[config.mk]
export PLATFORM = asap7
export DESIGN_NAME = seq_approx_divider
export DESIGN_NICKNAME = d
export VERILOG_FILES = /design/src/rtl/seq_approx_divider.sv
export SDC_FILE = /design/constraint.sdc
export NUM_CORES = 1
export LEC_CHECK = 0
export ABC_AREA = 1
export ABC_CLOCK_PERIOD_IN_PS = 690
export BUFFER_PORTS_ARGS = -buffer_cell BUFx2_ASAP7_75t_R
export CAP_MARGIN = 20
export CORE_MARGIN = 1
export CORE_UTILIZATION = 45
export CORNER = WC
export CTS_CLUSTER_DIAMETER = 25
export DETAILED_ROUTE_END_ITERATION = 6
export PLACE_DENSITY = 0.73
export SYNTH_ARGS = -nofsm -noshare
export SYNTH_HDL_FRONTEND = slang
export SYNTH_SLANG_ARGS = --single-unit
[constraint.sdc]
# times in ps, capacitances in fF
create_clock -name clk -period 690 [get_ports clk]
set_input_delay 103.5 -clock clk [delete_from_list [all_inputs] [get_ports clk]]
set_output_delay 103.5 -clock clk [all_outputs]
set_load 1 [all_outputs]
[src/rtl/seq_approx_divider.sv]
// Sequential restoring divider producing one quotient bit per cycle, MSB first.
// The low APPROX_ROWS rows can optionally skip the subtraction and guess the bit instead.
module seq_approx_divider #(
    parameter int unsigned W           = 8,
    parameter int unsigned APPROX_ROWS = 6
) (
    input  logic             clk,
    input  logic             rst,
    input  logic             in_valid,
    output logic             in_ready,
    input  logic [2*W-1:0]   dividend,
    input  logic [W-1:0]     divisor,
    input  logic             approx_en,
    output logic             out_valid,
    input  logic             out_ready,
    output logic [W-1:0]     quotient,
    output logic [W-1:0]     remainder,
    output logic             div_by_zero,
    output logic             overflow
);

    localparam int unsigned KW = $clog2(W);

    typedef enum logic [1:0] {
        IDLE,
        RUN,
        DONE
    } state_t;

    state_t          state;
    state_t          state_nxt;
    logic [2*W-1:0]  n_r;
    logic [W-1:0]    d_r;
    logic            approx_r;
    logic [KW-1:0]   k;

    logic [W-1:0]    n_low;
    logic [W-1:0]    lo_c;
    logic            top_c;
    logic [W:0]      diff_c;
    logic            approx_row_c;
    logic            q_bit_c;
    logic [W-1:0]    r_nxt_c;

    assign n_low = n_r[W-1:0];

    // Row window, exact subtract-and-compare, and the approximate guess.
    always_comb begin
        lo_c         = '0;
        top_c        = 1'b0;
        diff_c       = '0;
        approx_row_c = 1'b0;
        q_bit_c      = 1'b0;
        r_nxt_c      = '0;
        if (k == KW'(W - 1)) begin
            lo_c  = n_r[2*W-2:W-1];
            top_c = n_r[2*W-1];
        end else begin
            lo_c  = {remainder[W-2:0], n_low[k]};
            top_c = remainder[W-1];
        end
        diff_c       = {1'b0, lo_c} - {1'b0, d_r};
        approx_row_c = approx_r && ((32'(k) + 32'd1) <= APPROX_ROWS);
        if (approx_row_c) begin
            q_bit_c = top_c | lo_c[W-1];
            r_nxt_c = lo_c;
        end else begin
            q_bit_c = top_c | ~diff_c[W];
            r_nxt_c = q_bit_c ? diff_c[W-1:0] : lo_c;
        end
    end

    // State register with registered handshake outputs.
    always_ff @(posedge clk or posedge rst) begin
        if (rst) begin
            state     <= IDLE;
            in_ready  <= 1'b1;
            out_valid <= 1'b0;
        end else begin
            state     <= state_nxt;
            in_ready  <= (state_nxt == IDLE);
            out_valid <= (state_nxt == DONE);
        end
    end

    always_comb begin
        state_nxt = state;
        case (state)
            IDLE:    if (in_valid)  state_nxt = RUN;
            RUN:     if (k == '0)   state_nxt = DONE;
            DONE:    if (out_ready) state_nxt = IDLE;
            default: state_nxt = IDLE;
        endcase
    end

    // Operand capture and one quotient bit per RUN cycle.
    always_ff @(posedge clk or posedge rst) begin
        if (rst) begin
            n_r         <= '0;
            d_r         <= '0;
            approx_r    <= 1'b0;
            k           <= '0;
            quotient    <= '0;
            remainder   <= '0;
            div_by_zero <= 1'b0;
            overflow    <= 1'b0;
        end else begin
            case (state)
                IDLE: begin
                    if (in_valid) begin
                        n_r         <= dividend;
                        d_r         <= divisor;
                        approx_r    <= approx_en;
                        k           <= KW'(W - 1);
                        quotient    <= '0;
                        remainder   <= '0;
                        div_by_zero <= (divisor == '0);
                        overflow    <= (dividend[2*W-1:W] >= divisor);
                    end
                end
                RUN: begin
                    quotient  <= {quotient[W-2:0], q_bit_c};
                    remainder <= r_nxt_c;
                    if (k != '0) k <= k - KW'(1);
                end
                default: ;
            endcase
        end
    end

endmodule

# == Word-level counts from Yosys, hierarchy flattened ==
# Index checks and enable logic that the tools add are counted.
# Widths: inputs -> output; s select.
# totals
input_bits,29
reg_bits,50
memories,0
output_inout_bits,20
romBits,0
ram_bits,0
latchBits,0
# classes
addsub,3
n_div,0
shift,0
n_mul,0
magnitude_cmp,3
mux,17
bitwise_logic,3
n_eq_ne,6
n_reduce_logical,10
# op_table
op,n
$mux 8,4
$pmux 8 s2,2
$sub 8x8->9,1
$ge 8x8->1,1
$logic_not 8->1,1
$mux 2,3
$mux 3,2
$pmux 2 s3,1
$pmux 3 s2,1
$add 3x1->4 const B,1
$eq 2x2->1 const B,2
$le 4x3->1 const B,1
$logic_not 2->1,2
$lt 3x4->1 const B,1
$ne 2x2->1 const B,2
$reduce_and 2->1,2
$bmux 1 s3,1
$eq 3x3->1 const B,1
$logic_not 3->1,1
$mux 1,3
$reduce_and 3->1,1
$reduce_bool 3->1,1
$sub 3x1->3 const B,1
$eq 2x1->1 const B,1
4 further kinds,5

# == Depth between registers and ports, before layout ==
# Gate-level depths: netlist (run 1).
# depth
word_depth,9
mapped_depth,17
ltp_nobuf,15

# == Worst setup path before layout (run 1) ==
# OpenSTA, ideal clock, no wires.
# synth_timing
kind,register -> register
start,register k[2]
end,register remainder[7]
path_stages_with_launch,18
t_arrival_ps,575.3
synth_period_minus_slack_ps,611.8
t_required_ps,653.5
n_path_buf,2
slack_ps,78.2
cell_sequence,DFFASRHQNx1 -> BUFx6f -> INVx3 -> BUFx6f -> OAI21x1 -> AOI21x1 -> OAI21x1 -> AOI21x1 -> INVx1 -> FAx1 -> AOI21x1 -> OAI21x1 -> OAI21x1 -> OAI21x1 -> INVx2 -> NAND2x1 -> NOR2x1 -> OAI21x1
# synth_via
elab_chain_len,9
# synth_rtl
element,line_no,text
start: declaration,35,logic [KW-1:0] k;
start signal: assignment,114,k <= KW'(W - 1);
start signal: assignment,124,if (k != '0) k <= k - KW'(1);
$bmux 1 s3,59,"lo_c = {remainder[W-2:0], n_low[k]};"
$mux 1 (not written as such),59,
$mux 8,55,if (k == KW'(W - 1)) begin
$sub 8x8->9,62,"diff_c = {1'b0, lo_c} - {1'b0, d_r};"
$not 1->1,68,q_bit_c = top_c | ~diff_c[W];
$or 1x1->1,68,
$mux 8,69,r_nxt_c = q_bit_c ? diff_c[W-1:0] : lo_c;
$mux 8 *,64,if (approx_row_c) begin
$pmux 8 s2 *,108,case (state)
end signal: assignment,123,remainder <= r_nxt_c;
end: declaration,17,"output logic [W-1:0] remainder,"
# Every way passes the cells marked *; elsewhere a longest branch is shown, timed or not. The select of a mux whose other input is x is not followed.
# A chain may end at the register's enable or synchronous reset.

# == Final worst setup path (run 1) ==
# layout_timing
start,register k[2]
end,register remainder[0]
# Same word-level chain as after synthesis.

==> metrics.yaml, run 1 <==
run_status:
  run_status: "finished, final reports clean"
flow_run:
  cap_violations: 0
critical_path:
  crit_fanout: 15
  r2r_cells: 12
  start_kind: "register"
  endpoint_kind: "register"
  crit_type: "reg2reg"
  regToRegSetupSlack_ps: 28
  crit_required_ps: 748
  r2r-end: "remainder[0]$_DFFE_PP0P_"
  arrival_ps: 720
  r2r-start: "k[2]$_DFFE_PP0P_"
placement:
  gp_congestion: 0.555
  placed_cell_area_um2: 55.5
  io_buffers: 48
  dp_hpwl_um: 717
  dp_cells: 537
routing:
  routed_wl_um: 885
  drt-initial-drc-count: 64
  wl_m3_um: 429
  drt-m2-wl_um: 355
  wl_m4_um: 83
  wl_per_cell_um: 1.62
  first_pass_iters: 3
  avgViaCountPerCell: 6.18
  antenna_left: 0
  num_vias: 3368
  drc: 0
global_route:
  grt_max_degree: 35
  overflow: 0
  grt_pass1_wl_mm: 1.47
  grtUsageTotal_pct: 7.36
  grt_pass1_vias: 3164
yosys:
  synthSimpleGateAreaFrac_pct: 23.6
  synth_seq_cells: 49
  async_flop_share_pct: 100
  yosys_most_used_dff: "DFFASRHQNx1"
  synth_top_area_share_pct: 37.8
  ys_seq_area_share_pct: 37.8
  synthAdderAreaFrac_pct: 0.415
  synth_xor_area_share_pct: 1.63
  yosys_warnings: 1
  synth_cell_types: 31
  syn_inst: 381
  synth_top_area_cell: "DFFASRHQNx1"
  postSynthAreaPerCell_um2: 0.129
  synth_area_leaders: "DFFASRHQNx1 (38%), NOR2x1 (8.7%), OAI21x1 (7.1%), AOI21x1 (6.6%), AO21x1 (6.6%)"
  synth_compound_area_share_pct: 26.2
  synth_comb_area_leader: "compound AO/OA/AOI/OAI gates"
  syn-cell-area_um2: 49.1
layout:
  diodes: 0
  fillCellCount: 576
  final_nets: 498
  area_growth_pct: 14.5
  final_cell_area_um2: 56.2
  layout-drive-gt1-share_pct: 19.0
  final_cells: 545
  final_core_util_pct: 52.6
sta:
  tightest_slew_ps: 232
  tns_ps: 0
  rsz0062_at_grt: "false"
  finalSetupViolations: 0
  max_slew_margin_pct: 27.5
  finClkSkew_ps: 10.1
  hold_viol_final: 0
  drv_slew: 0
  fin_crit_ps: 662
  fmax_mhz: 1510
  post-route-period-util_pct: 96.0
clocking:
  path_clk_slew_ps: 71
  root_buffer: "BUFx2"
  cts_inserted_buffers: 5
  cts_resized: 0
  htree_levels: 2
  cts_tree: "built"
  holdBufCountCts: 0
  insertion_delay_ps: 87
  cts_sinks: 49
  clk_path_buf_depth: 2
  cts_setup_buffers: 0
min_path:
  hold_end: "n_r[4]$_DFFE_PP0P_"
  min_from: "dividend[4]"
  holdPathStages: 2
  worst_hold_path_type: "in2reg"
die:
  num_rows: 38
  die-area_um2: 155
  die_y_um: 12.4
  ios: 49
  core_um2: 107
  die_w_um: 12.4
  start_util_pct: 46.0
pwr:
  swShare_pct: 48.6
  ir_drop_v: 0.00332
  p_leak_uw: 0.463
  powerDensity_mw_per_mm2: 9340
  p_switching_uw: 255
  clkPwrFrac_pct: 6.6
  pwr-share-seq_pct: 27.5
  power.internal_uw: 269
  power.share.combinational_pct: 65.9
## worst max-delay path: stages, from the launching register on
cell and delay [ps]:
DFFASRHQNx1 150, INVx3 26, BUFx5 59, AND3x1 56
NOR2x1 34, FAx1 60, AOI21x1 31, OAI21x1 35
OAI21x1 21, OAI21x1 39, BUFx2 63, NOR3x1 30
OAI21x1 24
## power by group through the flow
| stage | sequential, µW | clock (µW) | combinational, µW |
|---|---|---|---|
| 2_1_floorplan | 136 | 0 | 323 |
| 3_3_place_gp | 146 | 0 | 344 |
| 3_5_place_dp | 146 | 0 | 348 |
| 4_1_cts | 144 | 35.4 | 348 |
| 5_1_grt | 147 | 36.9 | 367 |
| 6_report | 144 | 34.4 | 346 |
## through the flow
stage | power (µW) | hold WS [ps] | setup slack (ps)
CTS | 528 | 29.5 | 28.5
global placement | 490 | 83.0 | 48.9
detailed placement | 494 | 83.2 | 40.1
global route | 551 | 24.9 | 0.530
finish | 525 | 32.1 | 27.9
floorplan | 460 | 79.1 | 78.2
## logic make-up after synthesis
logic type      count (synthesis)
buf+inv                        90
compound gates                118
simple gates                  117
fa+ha+maj                       1
other cells                     1
flops                          49
xor+xnor                        5
## cells in the final DEF, fill, tap and decap left out, drive strengths merged, types with 2 or more instances in the layout
master,n
AND2,5
AND3,6
AO21,37
AO22,3
AO32,8
AOI21,28
AOI22,2
BUF,63
DFFASRHQN,49
INV,67
NAND2,35
NAND3,13
NOR2,51
NOR3,2
OA21,5
OA22,2
OAI21,30
OAI22,2
OR3,3
TIEHI,49
XNOR2,3
XOR2,2
## registers in the layout, summed over array words and instances (netlist names)
signal       cells
n_r             16
d_r              8
quotient         8
remainder        8
k                3
approx_r         1
div_by_zero      1
in_ready         1
out_valid        1
overflow         1
state            1
## worst max-delay path by stage
stage / start / endpoint / depth (start not counted)
final: k[2]$_DFFE_PP0P_ / remainder[0]$_DFFE_PP0P_ / 12
after global routing: k[1]$_DFFE_PP0P_ / remainder[0]$_DFFE_PP0P_ / 14
after CTS: k[1]$_DFFE_PP0P_ / remainder[0]$_DFFE_PP0P_ / 14
after detailed placement: k[1]$_DFFE_PP0P_ / remainder[0]$_DFFE_PP0P_ / 14
after global placement: k[2]$_DFFE_PP0P_ / remainder[0]$_DFFE_PP0P_ / 12
after floorplan: k[2]$_DFFE_PP0P_ / remainder[7]$_DFFE_PP0P_ / 17
## cell usage after synthesis, drive strengths merged, types with 6 or more instances
| cell type | instances |
|---|---|
| BUF | 24 |
| NAND2 | 35 |
| DFFASRHQN | 49 |
| NOR2 | 51 |
| AOI21 | 28 |
| AND3 | 6 |
| AO21 | 37 |
| INV | 66 |
| NAND3 | 13 |
| AO32 | 8 |
| OAI21 | 30 |
## final cells by class
class | instances | area [µm²] | share of cell area (%)
inverter | 66 | 2.95 | 5.24
tap | 76 | 2.22 | 3.94
clock inverter | 1 | 0.117 | 0.207
sequential | 49 | 18.6 | 33.0
timing repair buffer | 56 | 4.14 | 7.36
multi-input combinational | 241 | 25.5 | 45.3
tie | 49 | 2.14 | 3.81
clock buffer | 7 | 0.642 | 1.14
## metal layers
| layer | global-route usage [%] | part of all wire (%) |
|---|---|---|
| M3 | 14.4 | 48 |
| M7 | 0 | 0 |
| M2 | 18.1 | 40 |
| M6 | 0 | 0 |
| M4 | 2.16 | 9.4 |
| M5 | 1.31 | 1.9 |
Note: power is estimated with default switching activity, not from simulation.
==> inputs of run 2 (changes only) <==
--- a/config.mk
+++ b/config.mk
@@ -12,6 +12,7 @@
 export CORE_MARGIN = 1
 export CORE_UTILIZATION = 45
 export CORNER = WC
+export CTS_BUF_LIST = BUFx2_ASAP7_75t_R
 export CTS_CLUSTER_DIAMETER = 25
 export DETAILED_ROUTE_END_ITERATION = 6
 export PLACE_DENSITY = 0.73
==> metrics.yaml, run 2 (synthesis results as in run 1) <==
global_route:
  grt_max_degree: 35  # unchanged
  overflow: 0  # unchanged
  grt_pass1_vias: 3164  # unchanged
  grt_pass1_wl_mm: 1.47  # about the same
  grtUsageTotal_pct: 7.34  # -0.014 points
layout:
  layout_common_cells: "INVx1 (63), BUFx2 (60), NOR2x1 (49), DFFASRHQNx1 (49), TIEHIx1 (49)"
  final_nets: 498  # unchanged
  final_cells: 545  # unchanged
  multiInputGateArea_um2: 25.5  # unchanged
  diodes: 0  # unchanged
  final_cell_area_um2: 56.1  # -0.26%
  area_growth_pct: 14.2
  final-seq-area_um2: 18.6  # unchanged
  regMostFlops: "n_r"
  fillCellCount: 576  # unchanged
  final_common_cell: "INVx1"
  layout-drive-gt1-share_pct: 19.0  # unchanged
  largest_reg_flops: 16  # unchanged
critical_path:
  crit_fanout: 15  # unchanged
  crit_required_ps: 748  # about the same
  endpoint_kind: "register"
  r2r_cells: 12  # unchanged
  r2r-start: "k[2]$_DFFE_PP0P_"
  crit_type: "reg2reg"
  start_kind: "register"
  arrival_ps: 720  # about the same
  r2r-end: "remainder[0]$_DFFE_PP0P_"
  regToRegSetupSlack_ps: 28  # about the same
die:
  num_rows: 38  # unchanged
  die_w_um: 12.4  # unchanged
  die-area_um2: 155  # unchanged
  die_y_um: 12.4  # unchanged
  core_um2: 107  # unchanged
  ios: 49  # unchanged
  start_util_pct: 46.0  # unchanged
flow_run:
  cap_violations: 0  # unchanged
clocking:
  cts_sinks: 49  # unchanged
  cts_inserted_buffers: 5  # unchanged
  htree_levels: 2  # unchanged
  clk_path_buf_depth: 2  # unchanged
  holdBufCountCts: 0  # unchanged
  path_clk_slew_ps: 71  # about the same
  cts_setup_buffers: 0  # unchanged
  root_buffer: "BUFx2"
  insertion_delay_ps: 87  # about the same
  cts_tree: "built"
  cts_resized: 0  # unchanged
placement:
  io_buffers: 48  # unchanged
  placed_cell_area_um2: 55.5  # unchanged
  dp_hpwl_um: 717  # unchanged
  gp_congestion: 0.555  # unchanged
  dp_cells: 537  # unchanged
sta:
  finClkSkew_ps: 10.1  # +0.0206 ps
  rsz0062_at_grt: "false"
  fmax_mhz: 1510  # about the same
  hold_viol_final: 0  # unchanged
  fin_crit_ps: 662  # -0.0268 ps
  drv_slew: 0  # unchanged
  finalSetupViolations: 0  # unchanged
  post-route-period-util_pct: 95.9  # about the same
  tns_ps: 0  # unchanged
  max_slew_margin_pct: 27.6  # +0.092 points
  tightest_slew_ps: 232  # -0.294 ps
pwr:
  ir_drop_v: 0.00332  # about the same
  powerDensity_mw_per_mm2: 9290  # -0.57%
  p_leak_uw: 0.459  # -0.76%
routing:
  first_pass_iters: 3  # unchanged
  antenna_left: 0  # unchanged
  drt-m2-wl_um: 353  # -0.56%
  drc: 0  # unchanged
  wl_per_cell_um: 1.62  # -0.11%
  maxUsedRoutingLayer: "M5"
  drt-initial-drc-count: 62  # -3.1%
  num_vias: 3376  # +0.24%
  wl_m3_um: 429  # unchanged
  avgViaCountPerCell: 6.19  # +0.24%
  routed_wl_um: 884  # -0.11%
  wl_m4_um: 84  # +1.2%
min_path:
  holdPathStages: 2  # unchanged
  min_from: "dividend[4]"
  worst_hold_path_type: "in2reg"
  hold_end: "n_r[4]$_DFFE_PP0P_"
run_status:
  run_status: "finished, final reports clean"
-- run 2: area by class of cell --
type,instances,area share (%)
flip-flops and latches,49,33.1
clock buffers,6,0.780
tie cells,49,3.82
repair buffers,56,7.38
inverters,66,5.25
clock inverters,2,0.312
multi-input cells,241,45.4
well taps,76,3.95
-- run 2: metal layers --
| layer | vias up | track usage (%) |
|---|---|---|
| M1 | 1344 | - |
| M2 | 1849 | 18.1 |
| M3 | 159 | 14.4 |
| M4 | 24 | 2.16 |
| M5 | 0 | 1.22 |
| M6 | 0 | 0 |
| M7 | - | 0 |
-- run 2: worst max path at each step --
| stage | startpoint | end | slack [ps] | cells after the start |
|---|---|---|---|---|
| 2_1_floorplan | k[2]$_DFFE_PP0P_ | remainder[7]$_DFFE_PP0P_ | 78 | 17 |
| 3_3_place_gp | k[2]$_DFFE_PP0P_ | remainder[0]$_DFFE_PP0P_ | 49 | 12 |
| 3_5_place_dp | k[1]$_DFFE_PP0P_ | remainder[0]$_DFFE_PP0P_ | 40 | 14 |
| 4_1_cts | k[1]$_DFFE_PP0P_ | remainder[0]$_DFFE_PP0P_ | 29 | 14 |
| 5_1_grt | k[1]$_DFFE_PP0P_ | remainder[0]$_DFFE_PP0P_ | 0.5 | 14 |
| 6_report | k[2]$_DFFE_PP0P_ | remainder[0]$_DFFE_PP0P_ | 28 | 12 |
-- run 2: stage by stage --
stage | worst slack (ps) | total power (µW) | hold slack (ps) | utilization (%)
after floorplan | 78.2 | 460 | 79.1 | -
after global placement | 48.9 | 490 | 83.0 | 51.9
after detailed placement | 40.1 | 494 | 83.2 | 51.9
after CTS | 28.5 | 523 | 29.8 | 52.5
after global routing | 0.530 | 546 | 25.3 | 52.5
final | 28.0 | 521 | 32.3 | 52.5
-- run 2: critical path, cell delays in order (launching register included) --
cell	delay, ps
DFFASRHQNx1	150
INVx3	26
BUFx5	59
AND3x1	56
NOR2x1	34
FAx1	60
AOI21x1	31
OAI21x1	35
OAI21x1	21
OAI21x1	39
BUFx2	63
NOR3x1	30
OAI21x1	24
-- run 2: power by group --
group	total [µW]	internal (µW)	leakage, µW	switching, µW
clock network	30.0	8.24	0.00849	21.8
registers	144	111	0.112	33.7
logic	347	146	0.339	200
==> inputs of run 3 (changes only) <==
--- a/config.mk
+++ b/config.mk
@@ -5,7 +5,6 @@
 export SDC_FILE = /design/constraint.sdc
 export NUM_CORES = 1
 export LEC_CHECK = 0
-export ABC_AREA = 1
 export ABC_CLOCK_PERIOD_IN_PS = 690
 export BUFFER_PORTS_ARGS = -buffer_cell BUFx2_ASAP7_75t_R
 export CAP_MARGIN = 20
==> metrics.yaml, run 3 <==
run_status:
  run_status: "finished, final reports clean"
placement:
  io_buffers: 48  # unchanged
  gp_congestion: 0.575  # +3.4%
  pre_cts_slack_ps: 2.46  # -37.6 ps
  placed_cell_area_um2: 52.0  # -6.2%
  dp_hpwl_um: 614  # -14%
routing:
  drt-initial-drc-count: 51  # -18%
  antenna_left: 0  # unchanged
  wl_m3_um: 339  # -21%
  avgViaCountPerCell: 6.24  # +0.71%
  routed_wl_um: 777  # -12%
  wl_per_cell_um: 1.60  # -1.6%
  drt-m2-wl_um: 348  # -1.4%
  drc: 0  # unchanged
  wl_m4_um: 72  # -14%
  num_vias: 3038  # -10%
  first_pass_iters: 3  # unchanged
layout:
  area_growth_pct: 13.6
  fillCellCount: 541  # -6.1%
  final_core_util_pct: 52.4  # -0.10 points
  regMostFlops: "n_r"
  diodes: 0  # unchanged
  final_nets: 443  # -11%
  largest_reg_flops: 16  # unchanged
  final_cell_area_um2: 52.8  # -5.8%
  layout_common_cells: "BUFx2 (67), DFFASRHQNx1 (49), TIEHIx1 (49), INVx1 (39), NAND2x1 (33)"
  layout-drive-gt1-share_pct: 38.7  # +20 points
  final_common_cell: "BUFx2"
flow_run:
  cap_violations: 0  # unchanged
critical_path:
  crit_required_ps: 771  # +23 ps
  arrival_ps: 766  # +47 ps
  regToRegSetupSlack_ps: 5  # -23 ps
  crit_type: "reg2reg"
  start_kind: "register"
  critPathLaunch: "k[2]$_DFFE_PP0P_"
  crit_fanout: 7  # -8
  endpoint_kind: "register"
  r2r-start: "k[2]$_DFFE_PP0P_"
sta:
  max_slew_margin_pct: 34.2  # +6.6 points
  fmax_mhz: 1460  # -3.4%
  finalSetupViolations: 0  # unchanged
  drv_slew: 0  # unchanged
  rsz0062_at_grt: "true"
  tightest_slew_ps: 211  # -21.2 ps
  layout_setup_ws_ps: 4.60  # -23.4 ps
  post-route-period-util_pct: 99.3  # +3.4 points
  fin_crit_ps: 685  # +23.4 ps
  hold_viol_final: 0  # unchanged
  finClkSkew_ps: 9.30  # -0.803 ps
  holdWs_ps: 39.6  # +7.39 ps
clocking:
  holdBufCountCts: 0  # unchanged
  cts_tree: "built"
  path_clk_slew_ps: 66  # -5 ps
  cts_sinks: 49  # unchanged
  htree_levels: 2  # unchanged
  cts_inserted_buffers: 5  # unchanged
  clk_path_buf_depth: 2  # unchanged
  insertion_delay_ps: 85  # -2 ps
  root_buffer: "BUFx2"
yosys:
  synthAdderAreaFrac_pct: 2.98  # +2.6 points
  synth_cell_types: 37  # +19%
  async_flop_share_pct: 100  # unchanged
  synthSimpleGateAreaFrac_pct: 16.2  # -7.3 points
  yosys_warnings: 1  # unchanged
  post-synth-top-count-cell: "DFFASRHQNx1"
  synth_compound_area_share_pct: 24.2  # -2.0 points
  synth_top_area_cell: "DFFASRHQNx1"
  synth_top_area_share_pct: 40.0  # +2.2 points
  ys_seq_area_share_pct: 40.0  # +2.2 points
  synth_comb_area_leader: "compound AO/OA/AOI/OAI gates"
  postSynthAreaPerCell_um2: 0.144  # +12%
  syn-cell-area_um2: 46.5  # -5.4%
  synth_seq_cells: 49  # unchanged
  synth_xor_area_share_pct: 4.33  # +2.7 points
  synth_commonest_cells: "DFFASRHQNx1 (49), INVx1 (42), NAND2x1 (33)"
  synth_area_leaders: "DFFASRHQNx1 (40%), OA21x2 (6.8%), NAND2x1 (6.2%), AO32x1 (4.5%), INVx1 (4.0%)"
  yosys_most_used_dff: "DFFASRHQNx1"
  syn_inst: 322  # -15%
die:
  die-area_um2: 148  # -4.5%
  core_um2: 101  # -5.7%
  start_util_pct: 46.1  # +0.13 points
  ios: 49  # unchanged
  die_w_um: 12.2  # -2.3%
  die_y_um: 12.2  # -2.3%
  num_rows: 37  # -2.6%
global_route:
  grt_pass1_wl_mm: 1.31  # -11%
  grtUsageTotal_pct: 6.67  # -0.68 points
  grt_max_degree: 31  # -11%
  grt_pass1_vias: 2846  # -10%
  overflow: 0  # unchanged
min_path:
  min_from: "dividend[7]"
  worst_hold_path_type: "in2reg"
pwr:
  ir_drop_v: 0.00293  # -12%
  power.total_uw: 505  # -3.0%
  p_leak_uw: 0.452  # -1.5%
  powerDensity_mw_per_mm2: 9570  # +3.1%
run 3: per-stage QoR:
| stage | cells | TNS, ps |
|---|---|---|
| 2_1_floorplan | 370 | -31.6 |
| 3_3_place_gp | 477 | 0 |
| 3_5_place_dp | 477 | 0 |
| 4_1_cts | 484 | 0 |
| 5_1_grt | 487 | -136 |
| 6_report | 487 | 0 |
run 3: worst paths after layout:
path | endpoint | cells past startpoint
max in group asynchronous | k[1]$_DFFE_PP0P_ | 3
min in group asynchronous | n_r[2]$_DFFE_PP0P_ | 2
worst max-delay path | remainder[0]$_DFFE_PP0P_ | 15
worst max register to register | remainder[0]$_DFFE_PP0P_ | 15
worst min register to register | quotient[7]$_DFFE_PP0P_ | 2
worst min-delay path | n_r[7]$_DFFE_PP0P_ | 2
run 3: cell families (layout without fill, tap and decap cells):
| group | Yosys count | after routing |
|---|---|---|
| XOR/XNOR | 12 | 12 |
| AND/OR/NAND/NOR | 81 | 81 |
| adder cells (fa/ha/maj) | 10 | 10 |
| other | 1 | 49 |
| AO/OA/AOI/OAI | 93 | 93 |
| flip-flops | 49 | 49 |
| buffers and inverters | 76 | 119 |
run 3: final cells by class:
type | instances | area [µm²] | area share (%)
multi-input cells | 196 | 22.2 | 42.0
flip-flops and latches | 49 | 18.6 | 35.2
repair buffers | 70 | 5.31 | 10.0
well taps | 74 | 2.16 | 4.09
clock buffers | 5 | 0.365 | 0.690
tie cells | 49 | 2.14 | 4.06
clock inverters | 2 | 0.131 | 0.248
inverters | 42 | 1.97 | 3.73
run 3: critical path, cell delays in order (launching register included):
cell         delay [ps]
DFFASRHQNx1         119
BUFx3                47
INVx5                13
AO21x1               26
AO32x1               47
NOR2x1               24
OR2x2                40
FAx1                 39
MAJx2                51
OR3x1                33
AOI211x1             29
OAI22x1              51
BUFx3                55
NOR2x2               20
XOR2x1               40
AO32x1               44
run 3: per-layer routing:
metal	up-vias	global-route usage, %	part of all wire (%)
M1	1187	-	-
M2	1692	17.3	45
M3	145	11.8	44
M4	14	2.47	9.3
M5	0	1.42	2.1
M6	0	0	0
M7	-	0	0
run 3: report_power, final:
| part | leakage (µW) | internal, µW | switching (µW) | total, µW |
|---|---|---|---|---|
| Clock | 0.00648 | 6.70 | 19.9 | 26.6 |
| Sequential | 0.122 | 113 | 27.1 | 140 |
| Combinational | 0.324 | 182 | 156 | 339 |
run 3: repair_timing:
action,in CTS,in global routing
pin swaps,1,3
setup buffers,0,3
setup endpoints to repair,4,8
gates resized for setup,2,2
